## src/rtl/spi_ram_pkg.sv

```systemverilog
// spi_ram_pkg: command and state encodings shared by the SPI RAM and its users.
package spi_ram_pkg;

    typedef enum logic [1:0] {
        CMD_WR_ADDR = 2'b00,
        CMD_WR_DATA = 2'b01,
        CMD_RD_ADDR = 2'b10,
        CMD_RD_DATA = 2'b11
    } cmd_e;

    typedef enum logic {
        IDLE,
        TX_HOLD_ST
    } ram_state_e;

endpackage

```

## src/rtl/spi_sp_ram.sv

```systemverilog
// spi_sp_ram: single-port RAM driven by SPI slave command words; reads are
// returned on dout with tx_valid held long enough for the slave to shift them out.
module spi_sp_ram
    import spi_ram_pkg::*;
#(
    parameter int MEM_DEPTH = 256,
    parameter int ADDR_SIZE = 8,
    parameter int TX_HOLD   = 9
) (
    input  logic       clk,
    input  logic       rst_n,
    input  logic [9:0] din,
    input  logic       rx_valid,
    output logic [7:0] dout,
    output logic       tx_valid,
    output logic       err
);

    localparam int CW = $clog2(TX_HOLD + 1);

    logic [7:0]           mem [MEM_DEPTH];
    logic                 rx_q;
    logic [ADDR_SIZE-1:0] wr_addr_q, wr_addr_d, rd_addr_q, rd_addr_d;
    logic                 wr_vld_q, wr_vld_d, rd_vld_q, rd_vld_d;
    logic [7:0]           dout_q, dout_d;
    logic                 err_q, err_d;
    logic [CW-1:0]        cnt_q, cnt_d;
    ram_state_e           state_q, state_d;
    logic                 acc, mem_we, rd_ok;
    cmd_e                 cmd;

    // A command only counts on the rising edge of the slave's level-valid.
    assign acc = rx_valid && !rx_q;
    assign cmd = cmd_e'(din[9:8]);

    always_comb begin
        wr_addr_d = wr_addr_q;
        wr_vld_d  = wr_vld_q;
        rd_addr_d = rd_addr_q;
        rd_vld_d  = rd_vld_q;
        dout_d    = dout_q;
        err_d     = 1'b0;
        mem_we    = 1'b0;
        rd_ok     = 1'b0;
        if (acc) begin
            case (cmd)
                CMD_WR_ADDR: begin
                    wr_addr_d = din[ADDR_SIZE-1:0];
                    wr_vld_d  = 1'b1;
                end
                CMD_WR_DATA: begin
                    mem_we = wr_vld_q;
                    err_d  = !wr_vld_q;
                end
                CMD_RD_ADDR: begin
                    rd_addr_d = din[ADDR_SIZE-1:0];
                    rd_vld_d  = 1'b1;
                end
                CMD_RD_DATA: begin
                    rd_ok = rd_vld_q;
                    err_d = !rd_vld_q;
                    if (rd_vld_q) dout_d = mem[rd_addr_q];
                end
            endcase
        end
    end

    // Any accepted command ends a hold; a good read restarts it from zero.
    always_comb begin
        state_d = state_q;
        cnt_d   = cnt_q;
        if (rd_ok) begin
            state_d = TX_HOLD_ST;
            cnt_d   = '0;
        end else if (acc || (state_q == TX_HOLD_ST && cnt_q == CW'(TX_HOLD - 1))) begin
            state_d = IDLE;
            cnt_d   = '0;
        end else if (state_q == TX_HOLD_ST) begin
            cnt_d = cnt_q + 1'b1;
        end
    end

    always_ff @(posedge clk or negedge rst_n) begin
        if (!rst_n) begin
            rx_q      <= 1'b0;
            wr_addr_q <= '0;
            wr_vld_q  <= 1'b0;
            rd_addr_q <= '0;
            rd_vld_q  <= 1'b0;
            dout_q    <= '0;
            err_q     <= 1'b0;
            cnt_q     <= '0;
            state_q   <= IDLE;
        end else begin
            rx_q      <= rx_valid;
            wr_addr_q <= wr_addr_d;
            wr_vld_q  <= wr_vld_d;
            rd_addr_q <= rd_addr_d;
            rd_vld_q  <= rd_vld_d;
            dout_q    <= dout_d;
            err_q     <= err_d;
            cnt_q     <= cnt_d;
            state_q   <= state_d;
        end
    end

    // Array is deliberately outside the reset domain so contents survive rst_n.
    always_ff @(posedge clk) begin
        if (mem_we) mem[wr_addr_q] <= din[7:0];
    end

    assign dout     = dout_q;
    assign err      = err_q;
    assign tx_valid = (state_q == TX_HOLD_ST);

endmodule

```

## config.mk

```make
export PLATFORM = asap7
export DESIGN_NAME = spi_sp_ram
export DESIGN_NICKNAME = d
export VERILOG_FILES = /design/src/rtl/spi_ram_pkg.sv /design/src/rtl/spi_sp_ram.sv
export SDC_FILE = /design/constraint.sdc
export NUM_CORES = 2
export LEC_CHECK = 0
export ABC_AREA = 1
export BUFFER_PORTS_ARGS = -buffer_cell BUFx2_ASAP7_75t_R
export CORE_ASPECT_RATIO = 1.2
export CORE_MARGIN = 1
export CORE_UTILIZATION = 50
export CORNER = TC
export DETAILED_ROUTE_END_ITERATION = 12
export HOLD_SLACK_MARGIN = 3.0
export PLACE_DENSITY = 0.68
export SLEW_MARGIN = 20
export SYNTH_ARGS = -nofsm -noshare
export SYNTH_HDL_FRONTEND = slang
export SYNTH_SLANG_ARGS = --single-unit
```

## constraint.sdc

```tcl
# times in ps, capacitances in fF
create_clock -name clk -period 810 [get_ports clk]
set_input_delay 0 -clock clk [delete_from_list [all_inputs] [get_ports clk]]
set_output_delay 0 -clock clk [all_outputs]
set_load 0.5 [all_outputs]
```

==> out/results.txt <==
Ports = 23
Initial DRC count = 1740
Clk network pwr share = 33.8%
Sw Share = 30.84%
GR Overflow Total = 0
Fin util = 51.08%
Seq pwr share = 40.1%
Setup violators final = 0
Cts bufs inserted = 109
Outcome = finished, final reports clean
Antenna Cells = 0
Clock Tree Buf Depth = 3
Nets = 10940
Library cells used by synthesis = 37
MaxCap Viol Count = 0
CP top delay family = compound AO/OA/AOI/OAI gates
Top cell type's share of synthesized area = 39.99%
Final Critical Period = 645.1 ps
Final ANT Viol Nets = 0
Initial Util = 50.22%
Die area = 3210 um2
Post-synth top area cell = DFFHQNx1
RSZ-0062 raised after global routing = no
Crit path DAT = 732 ps
# DRC = 0
Clk sinks = 2081
Critical path's largest stage delay = 74 ps
Comb power frac = 26.1%
Input/output buffers = 22
Total Wirelength = 34.05 mm
Dpl cells = 11280
Crit Path Category = register to register
Fill count = 14160
Router iterations before antenna repair = 5
Cell chain of the critical path = BUFx10, BUFx24, BUFx6f, AOI21x1, NAND2x1, AOI21x1, OAI21x1, AOI21x1, OAI21x1, OAI21x1, NOR2x1, OAI21x1
All-Layer GR Usage = 12.39%
Clk pin slew, worst setup/hold paths = 16 ps
Max Fclk = 1550 MHz
CP Launch Point = rd_addr_q[1]
Mapped Avg Cell Area = 0.1295 um2
Reg-to-reg setup timing slack = 165 ps
Std cell rows = 221
CTS tree = built
CP Max Fanout = 78
Fin Setup TNS = 0 ps
PD cells = 5463 nW/um2
Sw Pwr = 0.002559 W
Vias in the first global route = 86040
Period utilisation layout = 79.64%
Power Internal = 0.005738 W
CP Capture Type = register
Area contributors post-synth = DFFHQNx1, NOR2x1, AO21x1
Required @ worst endpoint = 897 ps
Peak supply drop = 3315 uV
Part of the Yosys area used for sequential elements = 40.82%
Die Span X = 51.89 um
Top cell by count, worst path = OAI21x1
Tightest Hold Check Type = primary input to register
Crit-path slowest cell = BUFx6f
Post-Synthesis Cell Area = 1494 um2
DR WL/cell = 2.942 um
Clk root buf = BUFx16f
Vias = 96710
LEAKAGE = 1340 nW
GPL Wtd Cong = 0.5705
Non-Filler Instances = 11570
Die Ht = 61.87 um
Layout cell share with drive strength beyond 1 = 11.85%
Area occupied by multi-input gates = 775.9 um2
Core Area = 2974 um2
Post-DP HPWL = 20.31 mm
Worst hold start = din[0]
Bufs and invs on worst path = 3
Final Hold Violating Endpoints = 0
Synthesis Warnings = 1
Fin Clk Skew = 17.35 ps
RR Startpoint = rd_addr_q[1]
Placed inst area = 1443 um2
Clock Latency Late Sink = 122 ps
Gate Count Post-Synth = 11530
Area growth, synth to finish = 1.715%
Slew Limit Fails = 0
H-tree levels = 3
Post-route cell area = 1519 um2
Slew @ Worst Pin = 279.8 ps
Pwr Total = 0.008298 W
Slew margin rel. = 12.55%
Pin count of the biggest net entering global routing = 139
Global-route wire length before repair = 50.61 mm
Yosys reg bits = 2081
Flip-flop and latch area = 609.7 um2
Startpoint Class = register
Vias/cell = 8.356
-- synth_stat cells --
| cell type | number |
|---|---|
| AND2x2 | 52 |
| AND3x1 | 30 |
| AO21x1 | 2435 |
| AO21x2 | 20 |
| AO32x1 | 1 |
| AOI211x1 | 90 |
| AOI21x1 | 387 |
| AOI22x1 | 8 |
| BUFx12f | 10 |
| BUFx2 | 706 |
| BUFx3 | 91 |
| BUFx4 | 20 |
| BUFx4f | 3 |
| BUFx5 | 36 |
| BUFx6f | 136 |
| DFFASRHQNx1 | 33 |
| DFFHQNx1 | 2048 |
| INVx1 | 439 |
| INVx2 | 1 |
| INVx3 | 1 |
| INVx5 | 1 |
| NAND2x1 | 84 |
| NAND2x2 | 1 |
| NAND3x1 | 3 |
| NOR2x1 | 2889 |
| NOR2x2 | 219 |
| NOR3x1 | 19 |
| OA211x2 | 1 |
| OA21x2 | 367 |
| OAI21x1 | 1160 |
| OAI22x1 | 24 |
| OR2x2 | 178 |
| OR3x1 | 20 |
| OR4x1 | 1 |
| OR4x2 | 1 |
| OR5x1 | 16 |
| TIEHIx1 | 1 |
-- power groups by stage --
stage / clock network (W) / registers (W) / logic (W)
2_1_floorplan: 0 / 0.00342 / 0.00182
3_3_place_gp: 0 / 0.00343 / 0.00211
3_5_place_dp: 0 / 0.00343 / 0.00212
4_1_cts: 0.00281 / 0.00333 / 0.00213
5_1_grt: 0.00290 / 0.00333 / 0.00225
6_report: 0.00280 / 0.00333 / 0.00216
-- metrics by stage --
stage,hold slack (ps),worst slack (ps)
3_3_place_gp,10.13,270.7
3_5_place_dp,9.941,266.3
2_1_floorplan,-21.16,456.5
6_report,16.85,165.0
5_1_grt,6.543,170.2
4_1_cts,3.053,260.1
-- layer usage --
metal  global-route usage, %  up-vias  wire, um
M1                         -    36740         -
M2                     29.10    54710     12970
M3                     27.23     4966     17540
M4                     2.052      292      3056
M5                     1.403        4       478
M6                         0        0         0
M7                         0        -         0
-- worst min-delay path, stage by stage --
cell and delay (ps):
BUFx2 15, BUFx2 17, BUFx2 17, BUFx2 17
BUFx8 26, BUFx2 29, AO21x1 24
-- placed cells by master, fill, tap and decap left out, types with 3 or more instances in the layout --
cell,instances
NOR2x1,2889
AO21x1,2435
DFFHQNx1,2048
OAI21x1,1160
INVx1,434
AOI21x1,387
OA21x2,367
NOR2x2,219
OR2x2,178
BUFx24,129
BUFx2,94
AOI211x1,90
NAND2x1,84
BUFx3,81
AND2x2,52
BUFx6f,46
BUFx10,40
DFFASRHQNx1,33
TIEHIx1,33
AND3x1,30
OAI22x1,24
INVx3,22
OR3x1,20
AO21x2,20
NOR3x1,19
OR5x1,16
BUFx4f,16
BUFx8,14
AOI22x1,8
BUFx16f,6
INVx5,6
INVx4,3
NAND3x1,3
CKINVDCx12,3
-- final timing paths --
kind,depth (start not counted),endpoint
min in group asynchronous,9,cnt_q[3]
max in group asynchronous,9,dout[2]
min reg2reg,1,rd_vld_q
max,12,dout[2]
max reg2reg,12,dout[2]
min,7,mem[35][0]
-- cells by family (layout without fill, tap and decap cells) --
| family | Yosys count | after routing | synth area share, % |
|---|---|---|---|
| other | 1 | 33 | 0.002929 |
| and+or+nand+nor | 3513 | 3513 | 21.58 |
| buffers and inverters | 1444 | 901 | 7.225 |
| DFF | 2081 | 2081 | 40.82 |
| AOI/OAI and AO/OA | 4493 | 4493 | 30.37 |
-- state kept, by name (all words and copies together), names as in the netlist --
register	flops
rd_vld_q	1
rx_q	1
err	1
mem	2048
rd_addr_q	8
dout	8
wr_vld_q	1
wr_addr_q	8
tx_valid	1
cnt_q	4
-- timing repair --
action,in CTS,in global routing
hold endpoints to repair,808,8
hold buffers,71,2
setup buffers,0,0
-- final cells by class --
class                   count  area share (%)
tie cells                  33         0.09502
flip-flops and latches   2081           40.14
inverters                 442           1.311
repair buffers            253           2.055
well taps                 553           1.061
clock buffers             174           3.984
clock inverters            32          0.2860
multi-input cells        8006           51.07
No activity file was read; power rests on OpenSTA's default activity.
